--- config.mk ---
export PLATFORM = ihp-sg13g2
export DESIGN_NAME = instruction_memory_loader
export DESIGN_NICKNAME = d
export VERILOG_FILES = /design/src/rtl/instruction_memory_loader.sv
export SDC_FILE = /design/constraint.sdc
export NUM_CORES = 1
export LEC_CHECK = 0
export ABC_AREA = 1
export ABC_CLOCK_PERIOD_IN_PS = 1650
export BUFFER_PORTS_ARGS = -buffer_cell sg13g2_buf_2
export CAP_MARGIN = 20
export CORE_MARGIN = 24
export CORE_UTILIZATION = 60
export CTS_CLUSTER_SIZE = 4
export DETAILED_ROUTE_END_ITERATION = 10
export GPL_ROUTABILITY_DRIVEN = 0
export PLACE_DENSITY = 0.85
export SLEW_MARGIN = 20
export SYNTH_ARGS = -nofsm -noshare
export SYNTH_HDL_FRONTEND = slang
export SYNTH_SLANG_ARGS = --single-unit
--- constraint.sdc ---
create_clock -name clk -period 1.65 [get_ports clk]
set_clock_uncertainty 0.1 [all_clocks]
set_input_delay 0.0825 -clock clk [delete_from_list [all_inputs] [get_ports clk]]
set_output_delay 0.0825 -clock clk [all_outputs]
set_load 0.005 [all_outputs]
--- src/rtl/instruction_memory_loader.sv ---
// Program loader for the 16-bit fetch path: streams words into a 32-entry store
// over valid/ready and raises fetch_enable once the requested program is in place.
module instruction_memory_loader #(
  parameter int DATA_WIDTH = 16,
  parameter int DEPTH      = 32,
  parameter int ADDR_WIDTH = 5
) (
  input  logic                  clk,
  input  logic                  reset,
  input  logic                  start,
  input  logic [ADDR_WIDTH:0]   load_len,
  input  logic                  in_valid,
  input  logic [DATA_WIDTH-1:0] in_data,
  output logic                  in_ready,
  input  logic [ADDR_WIDTH-1:0] rd_addr,
  output logic [DATA_WIDTH-1:0] rd_data,
  output logic                  busy,
  output logic                  done,
  output logic                  fetch_enable,
  output logic [ADDR_WIDTH:0]   word_count
);

  localparam logic [ADDR_WIDTH:0] MAX_LEN = (ADDR_WIDTH + 1)'(DEPTH);
  localparam logic [ADDR_WIDTH:0] ONE     = (ADDR_WIDTH + 1)'(1);

  typedef enum logic [1:0] {
    IDLE = 2'd0,
    LOAD = 2'd1,
    DONE = 2'd2
  } state_t;

  state_t                state;
  logic [ADDR_WIDTH-1:0] wr_ptr;
  logic [ADDR_WIDTH:0]   remaining;
  logic [DATA_WIDTH-1:0] mem [DEPTH];
  logic [ADDR_WIDTH:0]   len_clamped;

  function automatic logic [ADDR_WIDTH:0] clamp_len(input logic [ADDR_WIDTH:0] len);
    return (len > MAX_LEN) ? MAX_LEN : len;
  endfunction

  assign len_clamped  = clamp_len(load_len);
  assign rd_data      = mem[rd_addr];
  assign fetch_enable = done;

  // Status outputs are registered alongside the state so they change on the same edge.
  always_ff @(posedge clk or negedge reset) begin
    if (!reset) begin
      state      <= IDLE;
      wr_ptr     <= '0;
      remaining  <= '0;
      word_count <= '0;
      busy       <= 1'b0;
      in_ready   <= 1'b0;
      done       <= 1'b0;
      for (int i = 0; i < DEPTH; i++) begin
        mem[i] <= '0;
      end
    end else begin
      unique case (state)
        IDLE, DONE: begin
          if (start) begin
            wr_ptr     <= '0;
            remaining  <= len_clamped;
            word_count <= '0;
            if (len_clamped != '0) begin
              state    <= LOAD;
              busy     <= 1'b1;
              in_ready <= 1'b1;
              done     <= 1'b0;
            end else begin
              state    <= DONE;
              busy     <= 1'b0;
              in_ready <= 1'b0;
              done     <= 1'b1;
            end
          end
        end
        LOAD: begin
          if (in_valid && in_ready) begin
            mem[wr_ptr] <= in_data;
            wr_ptr      <= wr_ptr + 1'b1;
            remaining   <= remaining - ONE;
            word_count  <= word_count + ONE;
            if (remaining == ONE) begin
              state    <= DONE;
              busy     <= 1'b0;
              in_ready <= 1'b0;
              done     <= 1'b1;
            end
          end
        end
        default: begin
          state    <= IDLE;
          busy     <= 1'b0;
          in_ready <= 1'b0;
          done     <= 1'b0;
        end
      endcase
    end
  end

endmodule

; ---- Word-level counts from Yosys, hierarchy flattened
; Index checks and enable logic that the tools add are counted.
[op_classes]
mux = 31
n_lt_le_gt_ge = 4
eq_ne = 6
n_addsub = 3
bitwise = 2
reduce_logical = 9
[ops]
columns = operator, count
row1 = bitwise mux 512 bit, 1
row2 = binary-select mux 16 bit (select 5 bit), 1
row3 = demux 16 bit (select 5 bit), 1
row4 = 2-to-1 mux 16 bit, 3
row5 = 2-to-1 mux 6 bit, 5
row6 = case mux 6 bit (2 select lines), 2
row7 = greater-or-equal comparator 6 bit (second input constant), 2
row8 = inverter 5 -> 6 bit, 2
row9 = 2-to-1 mux 5 bit, 2
row10 = case mux 5 bit (2 select lines), 1
row11 = 2-to-1 mux 1 bit, 8
row12 = 2-to-1 mux 2 bit, 4
row13 = adder 6 x 1 -> 6 bit (second input constant), 1
row14 = == test 6 x 1 -> 1 bit (second input constant), 1
row15 = > comparator 6 bit (second input constant), 1
row16 = less-than comparator 6 x 1 -> 1 bit (second input constant), 1
row17 = != test 2 bit (second input constant), 3
row18 = AND reduction 3 bit, 2
row19 = nonzero test 6 bit, 1
row20 = subtractor 6 x 1 -> 6 bit (second input constant), 1
row21 = adder 5 x 1 -> 5 bit (second input constant), 1
row22 = case mux 1 bit (2 select lines), 2
row23 = case mux 2 bit (2 select lines), 1
row24 = == test 2 x 1 -> 1 bit (second input constant), 1
row25 = 6 further kinds, 7
[word_totals]
input_bits = 31
reg_bits = 533

; ---- Logic depth before layout (Yosys ltp)
; Gate-level depths: netlist of the first run.
[depth]
word_depth = 6
depth_mapped = 13
depth_no_buf = 9

; ---- Least setup slack after synthesis of the first run
; Ideal clock, no wire load.
[synth_timing]
kind = flip-flop to flip-flop
start = register state[0]
end = register mem[473] (netlist bit)
period_less_slack_ps = 1216
stages_incl_launch_ff = 13
required_ps = 1422
arrival_time_ps = 988
setup_time_ps = 128
n_path_buf = 4
path_slack_ps = 434
path_cell_list = dfrbpq_1 > inv_4 > nor2_2 > nand2_2 > buf_8 > inv_8 > nand2_2 > nor2_2 > buf_8 > nand2_2 > buf_4 > buf_8 > o21ai_1
[synth_via]
elab_chain_cells = 2
[synth_lines]
columns = item, line_no
row1 = start: declaration, 32  ; state_t state;
row2 = start signal: assignment, 49  ; state <= IDLE;
row3 = start signal: assignment, 67  ; state <= LOAD;
row4 = start signal: assignment, 72  ; state <= DONE;
row5 = == test 2 x 1 -> 1 bit, 60  ; unique case (state)
row6 = AND reduction 2 bit (no source line), -
row7 = end signal: indexed assignment, 81  ; mem[wr_ptr] <= in_data;
row8 = end: declaration, 35  ; logic [DATA_WIDTH-1:0] mem [DEPTH];
; No other way between the ends.
; A chain may end at the register's enable or synchronous reset.

; ---- Worst setup path after layout of the first run
[layout_timing]
start = register mem[33] (netlist bit)
end = output rd_data[1]
[layout_via]
elab_chain_cells = 3
[layout_lines]
columns = item, line_no
row1 = binary-select mux 16 bit (select 5 bit), 43  ; assign rd_data = mem[rd_addr];
row2 = 2-to-1 mux 16 bit (not written as such) (2 in a row), 43
row3 = end: declaration, 16  ; output logic [DATA_WIDTH-1:0] rd_data,
; No other way between the ends. The select of a mux whose other input is x is not followed.

==> results of run 1 <==
==> power groups by stage <==
| stage | registers (uW) | logic, uW | clock network (uW) |
|---|---|---|---|
| after floorplan | 21200 | 2920 | 0 |
| after global placement | 21400 | 3900 | 0 |
| final | 21600 | 5070 | 22700 |
| after CTS | 21500 | 4630 | 22200 |
| after global routing | 21700 | 5410 | 23000 |
| after detailed placement | 21500 | 4150 | 0 |
==> registers in the layout, summed over array words and instances, names as in the netlist <==
register	flops
remaining	6
done	1
state	1
wr_ptr	5
mem	512
word_count	6
==> worst max-delay path: stages, from the launching register on <==
cell and delay, ns:
dfrbpq_1 0.22, nand2b_1 0.12, nand3_1 0.17, nand3_1 0.11, nand3_1 0.18, nand2_1 0.09
nand2_2 0.09, nand2_1 0.07, buf_2 0.09
==> final cells by class <==
| class | count | share of cell area |
|---|---|---|
| clock buffer | 187 | 0.141 |
| clock inverter | 1 | 0.0000903 |
| inverter | 121 | 0.0115 |
| multi-input combinational | 2246 | 0.311 |
| sequential | 531 | 0.432 |
| timing repair buffer | 667 | 0.105 |
==> timing repair <==
| item | 4_1_cts | 5_1_grt |
|---|---|---|
| hold buffers | 18 | 0 |
| gates resized for setup | 13 | 92 |
| endpoints found under the setup margin | 229 | 369 |
| pin swaps | 2 | 28 |
| hold endpoints to repair | 30 | 0 |
| gates cloned | 0 | 0 |
| setup buffers | 6 | 20 |
==> logic make-up (layout without fill, tap and decap cells) <==
group	after synthesis	in the layout	share of synthesized area
AND/OR/NAND/NOR	1656	1656	0.268
AO/OA/AOI/OAI	588	588	0.109
flip-flops	531	531	0.528
buffers and inverters	420	976	0.0950
XOR/XNOR	2	2	0.000589
==> synth_stat cells, types with 3 or more instances <==
master,instances
nor2_1,64
a22oi_1,5
nor3_2,6
nand3_1,314
a21oi_1,50
o21ai_1,530
buf_1,71
nand2_2,10
nor2b_1,11
a21o_1,3
nand2b_1,145
buf_8,57
nand2_1,1060
dfrbpq_1,531
nand3b_1,40
inv_2,5
inv_1,114
buf_2,64
buf_4,107
==> worst paths after layout <==
kind,from,to,slack (ns),cells after the start
worst max-delay path,mem[33],rd_data[1],-0.06,8
worst min-delay path,in_data[3],mem[323],0.06,3
worst max register to register,wr_ptr[1],mem[181],-0.02,9
worst min register to register,mem[238],mem[238],0.18,2
max in group asynchronous,reset,mem[60],0.75,4
min in group asynchronous,reset,mem[368],0.09,2
==> through the flow <==
step	hold WS, ns	utilization	power (uW)	TNS (ns)
6_report	0.0592	0.742	49400	-0.196
2_1_floorplan	0.0795	-	24100	0
3_5_place_dp	0.179	0.625	25600	-0.108
5_1_grt	0.0293	0.742	50100	-3.19
3_3_place_gp	0.174	0.625	25300	0
4_1_cts	0.0101	0.736	48300	-0.489
==> metal layers <==
metal / wire length (um) / GRT usage
Metal5: 2320 / 0.00214
Metal4: 32100 / 0.0532
Metal3: 56300 / 0.216
Metal2: 63800 / 0.406
==> impl_metrics.py, run 1 <==
metrics = {
    "synthesis": {
        "avgSynthCellArea_um2": 15.4,
        "yosysUniqueCellTypes": 26,
        "synth_top_area_share": 0.528,
        "synth_area_um2": 49300,
        "synthCells": 3197,
        "synth_fp_nets": 3228,
        "synth_warnings": 1,
        "yosysTopAreaCell": "dfrbpq_1",
        "netlist_top_cells_area": "dfrbpq_1 53%, nand2_1 16%, o21ai_1 9.8%, nand3_1 5.8%, buf_4 3.2%",
        "synth-seq-cells": 531,
        "synth-seq-area-share": 0.528,
        "synth-main-ff-cell": "dfrbpq_1",
    },
    "pwr": {
        "p_int_uw": 38900,
        "peakVddDrop_uv": 13800,
        "switching_share": 0.213,
        "power_density_nw_per_um2": 819,
        "power_frac_seq": 0.438,
        "pwr-share-clk": 0.459,
        "switchingPower_uw": 10500,
        "leakage_uw": 1.96,
        "pwr-share-comb": 0.103,
    },
    "floorplan": {
        "rows": 75,
        "ios": 57,
        "die_area_um2": 112000,
        "die_x_um": 335,
        "tap_cells": 0,
        "die_y_um": 335,
        "floorplan.initialDensity": 0.607,
        "coreArea_um2": 81200,
    },
    "final_layout": {
        "final_area_um2": 60300,
        "multi_input_area_um2": 18800,
        "instances_no_fill": 3753,
        "nFillCells": 2742,
        "final_common_cell": "nand2_1",
        "syn2layout_area_growth_pct": 22.3,
        "seq_area_um2": 26000,
        "n_antenna_cell": 0,
        "final_nets": 3780,
        "final_cell_mix": "1022 x nand2_1, 530 x o21ai_1, 527 x dfrbpq_1",
        "layout-drive-gt1-share": 0.141,
    },
    "drt": {
        "drc_errors": 0,
        "vias": 29898,
        "drt-vias-per-instance": 7.97,
        "dr.pass1.iters": 7,
        "routed_wl_um": 154000,
        "wl_per_cell_um": 41.2,
        "ant_nets": 0,
        "drtIter0Drc": 3941,
    },
    "critical_path": {
        "crit_arrival_ns": 1.52,
        "worstSetupPathType": "flop to primary output",
        "cp-start-kind": "flop",
        "end_kind": "primary output",
        "path_max_fanout": 2,
        "cp.required_ns": 1.47,
    },
    "sta": {
        "hold_violations": 0,
        "slew_headroom": 0.835,
        "tightest_slew_ns": 0.413,
        "rsz0062_at_grt": "yes",
        "setup_violations": 8,
        "drv_fanout": 1,
        "post-route-period-util": 1.03,
        "period_minus_slack_ns": 1.71,
        "finalMaxSlewViolations": 0,
        "finalWorstSetupSlack_ns": -0.0556,
        "max_freq_mhz": 586,
    },
    "placed_design": {
        "placed_cell_area_um2": 50800,
        "portBuffers": 56,
        "dpl.cell_count": 3521,
        "place_worst_setup_slack_ns": -0.0166,
        "dp_hpwl_um": 79800,
    },
    "job": {
        "cap_violations": 0,
    },
    "clock_network": {
        "clk_latency_ns": 0.39,
        "cts-root-buf": "buf_16",
        "cts_sinks": 531,
        "numCtsBuffers": 182,
        "cts.clk_slew.worst_paths_ns": 0.02,
        "htreeDepth": 5,
        "clockBufferDepth": 4,
        "tritoncts": "done",
    },
    "status": {
        "violations": "max-fanout violations, negative setup slack",
        "status": "complete, but fails checks",
    },
    "grt": {
        "overflow": 0,
        "grt_first_pass_wirelength_um": 212000,
        "grt_max_degree": 17,
        "antenna_found_initial": 1,
        "grt_pass1_vias": 26663,
        "grt_use_total": 0.163,
    },
    "min_path": {
        "hold_class": "input port to flop",
    },
}
Note: power is estimated with default switching activity, not from simulation.
==> inputs of run 2 (changes only) <==
ABC_AREA = 0   (was 1)
==> impl_metrics.py, run 2 <==
metrics = {
    "status": {
        "status": "complete, but fails checks",
        "violations": "max-fanout violations",
    },
    "drt": {
        "drt-vias-per-instance": 7.63,
        "wl_per_cell_um": 44.2,
        "wl_metal4_um": 7250,
        "top_layer": "Metal5",
        "route.metal3.wl_um": 45700,
        "routed_wl_um": 108000,
        "vias": 18701,
        "dr.pass1.iters": 5,
        "ant_nets": 0,
        "drc_errors": 0,
        "wl_metal2_um": 55200,
        "drtIter0Drc": 1354,
    },
    "pwr": {
        "peakVddDrop_uv": 17800,
        "power_uw": 50300,
        "leakage_uw": 1.97,
        "power_density_nw_per_um2": 868,
    },
    "synthesis": {
        "avgSynthCellArea_um2": 23.7,
        "synthCells": 2021,
        "synth_area_um2": 48000,
        "synth_fp_nets": 2052,
        "netlist_top_cells_area": "dfrbpq_1 54%, mux2_1 29%, nor2_1 3.0%, buf_8 2.3%, buf_16 2.1%",
        "synth-seq-area-share": 0.542,
        "synth_common_cells": "768 x mux2_1, 531 x dfrbpq_1, 201 x nor2_1",
        "yosysUniqueCellTypes": 31,
        "synth-seq-cells": 531,
        "synth_top_area_share": 0.542,
        "yosysTopAreaCell": "dfrbpq_1",
        "synth_warnings": 1,
        "synth-main-ff-cell": "dfrbpq_1",
        "yosysMostFrequentCell": "mux2_1",
    },
    "grt": {
        "antenna_found_initial": 0,
        "grt_use_total": 0.127,
        "grt_max_degree": 17,
        "grt_first_pass_wirelength_um": 159000,
        "overflow": 0,
        "grt_pass1_vias": 19238,
    },
    "critical_path": {
        "endpoint": "mem[242]",
        "crit_arrival_ns": 1.78,
        "reg2reg_from": "done",
        "reg2reg_depth": 6,
        "worstSetupStartpoint": "done",
        "max_stage_delay_ns": 0.26,
        "cp.required_ns": 1.81,
        "path_cells": "nand3b_1, buf_4, or3_2, nand2b_1, buf_2, mux2_1",
        "rr_endpoint": "mem[242]",
        "worstSetupPathType": "flop to flop",
        "cp-start-kind": "flop",
        "reg2reg_setup_slack_ns": 0.02,
        "slowest_stage": "or3_2",
        "path_max_fanout": 8,
        "end_kind": "flop",
    },
    "floorplan": {
        "tap_cells": 0,
        "die_y_um": 331,
        "floorplan.initialDensity": 0.607,
        "rows": 74,
        "coreArea_um2": 79100,
        "die_x_um": 331,
        "ios": 57,
        "die_area_um2": 109000,
    },
    "final_layout": {
        "n_antenna_cell": 0,
        "syn2layout_area_growth_pct": 20.7,
        "instances_no_fill": 2452,
        "top_regs": "mem x512, remaining x6, word_count x6",
        "layout-drive-gt1-share": 0.177,
        "final_common_cell": "mux2_1",
        "largest_reg_flops": 512,
        "final_cell_mix": "768 x mux2_1, 527 x dfrbpq_1, 234 x buf_1",
        "final_nets": 2479,
        "largest_register": "mem",
        "final_area_um2": 57900,
    },
    "sta": {
        "drv_fanout": 1,
        "max_freq_mhz": 615,
        "finalMaxSlewViolations": 0,
        "tightest_slew_ns": 0.349,
        "rsz0062_at_grt": "yes",
        "period_minus_slack_ns": 1.63,
        "setup_violations": 0,
        "whs_ns": 0.202,
        "post-route-period-util": 0.985,
        "hold_violations": 0,
        "slew_headroom": 0.861,
    },
    "clock_network": {
        "cts.clk_slew.worst_paths_ns": 0.02,
        "tritoncts": "done",
        "cts_sinks": 531,
        "cts-root-buf": "buf_16",
        "htreeDepth": 5,
        "numCtsBuffers": 182,
        "clk_latency_ns": 0.39,
        "clockBufferDepth": 4,
    },
    "placed_design": {
        "portBuffers": 56,
        "dp_hpwl_um": 67900,
        "dpl.cell_count": 2228,
        "placed_cell_area_um2": 48700,
    },
    "min_path": {
        "hold_class": "flop to flop",
    },
    "job": {
        "cap_violations": 0,
    },
}
==> run 2: per-layer routing <==
layer / up-vias / track usage
Metal1: 8434 / -
Metal5: - / 0.000504
Metal4: 22 / 0.0103
Metal3: 912 / 0.193
Metal2: 9333 / 0.319
==> run 2: power by group <==
group          internal (uW)  switching [uW]  total (uW)
Sequential             21500            1190       22700
Combinational           3000            2310        5310
Clock                  16400            5860       22300
Total                  40900            9360       50300
==> run 2: worst min path at each step <==
stage,end,from,cells after the start,slack [ns]
final,word_count[5],word_count[5],1,0.20
after global routing,mem[148],in_data[4],3,0.15
after detailed placement,word_count[5],word_count[5],1,0.19
after CTS,remaining[0],load_len[0],4,0.15
after global placement,remaining[3],load_len[3],3,0.19
after floorplan,done,reset,0,0.08
==> run 2: cell families (layout without fill, tap and decap cells) <==
kind of cell	count (synthesis)	count (layout)	share of synthesized area
AOI/OAI and AO/OA	102	102	0.0200
muxes	770	770	0.292
and+or+nand+nor	381	381	0.0700
DFF	531	531	0.542
buffers and inverters	237	668	0.0757
==> run 2: what timing repair did <==
item                                    4_1_cts  5_1_grt
gates resized for setup                       8       14
setup buffers                                 0        5
hold endpoints to repair                    162        0
hold buffers                                 31        0
pin swaps                                     0        2
cloned                                        0        0
endpoints found under the setup margin       22      166
==> run 2: critical path, delay by kind of cell, from the launching register on <==
kind | cells | cell delay (ns)
buf+inv | 2 | 0.35
flops | 1 | 0.24
mux | 1 | 0.18
simple gates | 3 | 0.63
==> run 2: area by class of cell <==
cell class | instances | area, um2
clock inverters | 1 | 5.44
repair buffers | 475 | 4970
fillers | 2647 | 21200
flip-flops and latches | 531 | 26000
inverters | 5 | 27.2
clock buffers | 187 | 8480
multi-input cells | 1253 | 18400
==> run 2: stage by stage <==
stage               TNS (ns)  utilization  worst slack (ns)
detailed placement         0        0.616            0.0163
finish                     0        0.732            0.0241
global route          -0.177        0.732           -0.0716
floorplan                  0            -             0.327
CTS                        0        0.731            0.0150
global placement           0        0.616            0.0577
==> inputs of run 3 (changes only) <==
==> constraint.sdc (replaced) <==
create_clock -name clk -period 1.65 [get_ports clk]
set_clock_uncertainty 0.1 [all_clocks]
set_input_delay 0.165 -clock clk [delete_from_list [all_inputs] [get_ports clk]]
set_output_delay 0.165 -clock clk [all_outputs]
set_load 0.005 [all_outputs]
==> impl_metrics.py, run 3 (synthesis gave the netlist of run 2 again) <==
metrics = {
    "sta": {
        "slew_headroom": 0.870,
        "max_freq_mhz": 590,
        "drv_fanout": 1,
        "rsz0062_at_grt": "yes",
        "setup-tns-final_ns": -0.0663,
        "finalMaxSlewViolations": 0,
        "whs_ns": 0.148,
        "post-route-period-util": 1.03,
        "setup_violations": 3,
        "hold_violations": 0,
        "tightest_slew_ns": 0.327,
        "finalWorstSetupSlack_ns": -0.0439,
        "period_minus_slack_ns": 1.69,
    },
    "grt": {
        "grt_pass1_vias": 19076,
        "grt_max_degree": 17,
        "antenna_found_initial": 0,
        "grt_first_pass_wirelength_um": 161000,
        "grt_use_total": 0.130,
        "overflow": 0,
    },
    "critical_path": {
        "rr_endpoint": "mem[104]",
        "end_kind": "primary output",
        "cpMostUsedCell": "buf_2",
        "crit_family": "buffers and inverters",
        "crit_arrival_ns": 1.43,
        "path_max_fanout": 8,
        "reg2reg_setup_slack_ns": 0.07,
        "worstSetupStartpoint": "rd_addr[2]",
        "cp.depth": 8,
        "endpoint": "rd_data[11]",
        "slowest_stage": "nand3_1",
        "max_stage_delay_ns": 0.21,
        "reg2reg_from": "done",
        "worstSetupPathType": "input port to primary output",
        "reg2reg_depth": 7,
        "path_cells": "buf_2, buf_2, buf_2, buf_2, mux4_1, a22oi_1, nand3_1, buf_2",
        "path_buf_inv": 5,
        "cp.required_ns": 1.38,
        "cp-start-kind": "input port",
    },
    "drt": {
        "wl_metal2_um": 57800,
        "top_layer": "Metal5",
        "dr.pass1.iters": 5,
        "drtIter0Drc": 1362,
        "drt-vias-per-instance": 7.53,
        "ant_nets": 0,
        "vias": 18580,
        "route.metal3.wl_um": 45200,
        "routed_wl_um": 111000,
        "wl_metal4_um": 7720,
        "drc_errors": 0,
        "wl_per_cell_um": 44.9,
    },
    "placed_design": {
        "dp_hpwl_um": 69300,
        "place_worst_setup_slack_ns": -0.0948,
        "portBuffers": 56,
    },
    "status": {
        "violations": "max-fanout violations, negative setup slack",
        "status": "complete, but fails checks",
    },
    "final_layout": {
        "final_common_cell": "mux2_1",
        "largest_reg_flops": 512,
        "final_nets": 2495,
        "top_regs": "mem x512, remaining x6, word_count x6",
        "layout-drive-gt1-share": 0.202,
        "largest_register": "mem",
        "syn2layout_area_growth_pct": 22.4,
        "n_antenna_cell": 0,
        "final_cell_mix": "768 x mux2_1, 516 x dfrbpq_1, 220 x buf_1",
        "nFillCells": 2612,
    },
    "pwr": {
        "power_uw": 50300,
        "p_int_uw": 41000,
        "peakVddDrop_uv": 9170,
        "power_density_nw_per_um2": 857,
        "pwr-share-comb": 0.108,
        "switching_share": 0.185,
        "pwr-share-clk": 0.441,
        "power_frac_seq": 0.451,
        "leakage_uw": 1.94,
        "switchingPower_uw": 9310,
    },
    "clock_network": {
        "numCtsBuffers": 182,
        "htreeDepth": 5,
        "cts_sinks": 531,
        "clockBufferDepth": 4,
        "cts-root-buf": "buf_16",
        "tritoncts": "done",
        "cts.clk_slew.worst_paths_ns": 0.02,
        "clk_latency_ns": 0.40,
    },
    "floorplan": {
        "die_y_um": 331,
        "rows": 74,
        "floorplan.initialDensity": 0.607,
        "coreArea_um2": 79100,
        "die_area_um2": 109000,
        "ios": 57,
        "die_x_um": 331,
        "tap_cells": 0,
    },
    "min_path": {
        "hold_class": "input port to async pin",
    },
    "job": {
        "cap_violations": 0,
    },
}
-- run 3: cell count changes in the layout (fill, tap and decap cells not counted), sizes merged --
cell / before / now
buf: 631 / 648
dlygate4sd3: 31 / 30
-- run 3: area by class of cell --
cell class              count  area [um2]  area share
clock buffers             187        8480       0.144
clock inverters             1        5.44   0.0000927
inverters                   5        27.2    0.000464
multi-input cells        1253       18600       0.317
flip-flops and latches    531       26000       0.444
repair buffers            491        5560      0.0948
-- run 3: worst register-to-register path: stages, from the launching register on --
cell      delay, ns
dfrbpq_1       0.17
buf_1          0.11
nor2b_2        0.10
nand4_1        0.19
buf_4          0.18
nor2_2         0.13
buf_2          0.24
mux2_1         0.22
-- run 3: metal layers --
metal	track usage	up-vias
Metal1	-	8433
Metal2	0.331	9245
Metal3	0.190	897
Metal4	0.0149	5
Metal5	0	-
-- run 3: worst min-delay path by stage --
| stage | to | slack (ns) | cells past startpoint |
|---|---|---|---|
| 6_report | mem[178] | 0.15 | 2 |
| 3_3_place_gp | remaining[5] | 0.19 | 2 |
| 2_1_floorplan | done | 0.16 | 0 |
| 5_1_grt | mem[85] | 0.09 | 2 |
| 3_5_place_dp | mem[184] | 0.21 | 1 |
| 4_1_cts | mem[85] | 0.06 | 2 |
-- run 3: power by group through the flow --
stage	logic [uW]	clock network, uW	registers, uW
global placement	4760	0	22500
finish	5460	22200	22700
detailed placement	4930	0	22600
floorplan	4040	0	22200
CTS	5240	22000	22600
global route	5810	22700	22800
-- run 3: per-stage QoR --
step / util / std cells / instance area [um2]
finish: 0.742 / 2468 / 58700
global route: 0.742 / 2468 / 58700
CTS: 0.736 / 2464 / 58200
detailed placement: 0.620 / 2249 / 49100
global placement: 0.620 / 2249 / 49100
floorplan: - / 2021 / 48000
-- run 3: repair_timing --
action / CTS / global route
setup endpoints to repair: 86 / 167
hold endpoints to repair: 111 / 0
setup buffers: 2 / 8
pin swaps: 14 / 32
cloned: 0 / 0
hold buffers: 30 / 0
gates resized for setup: 31 / 72
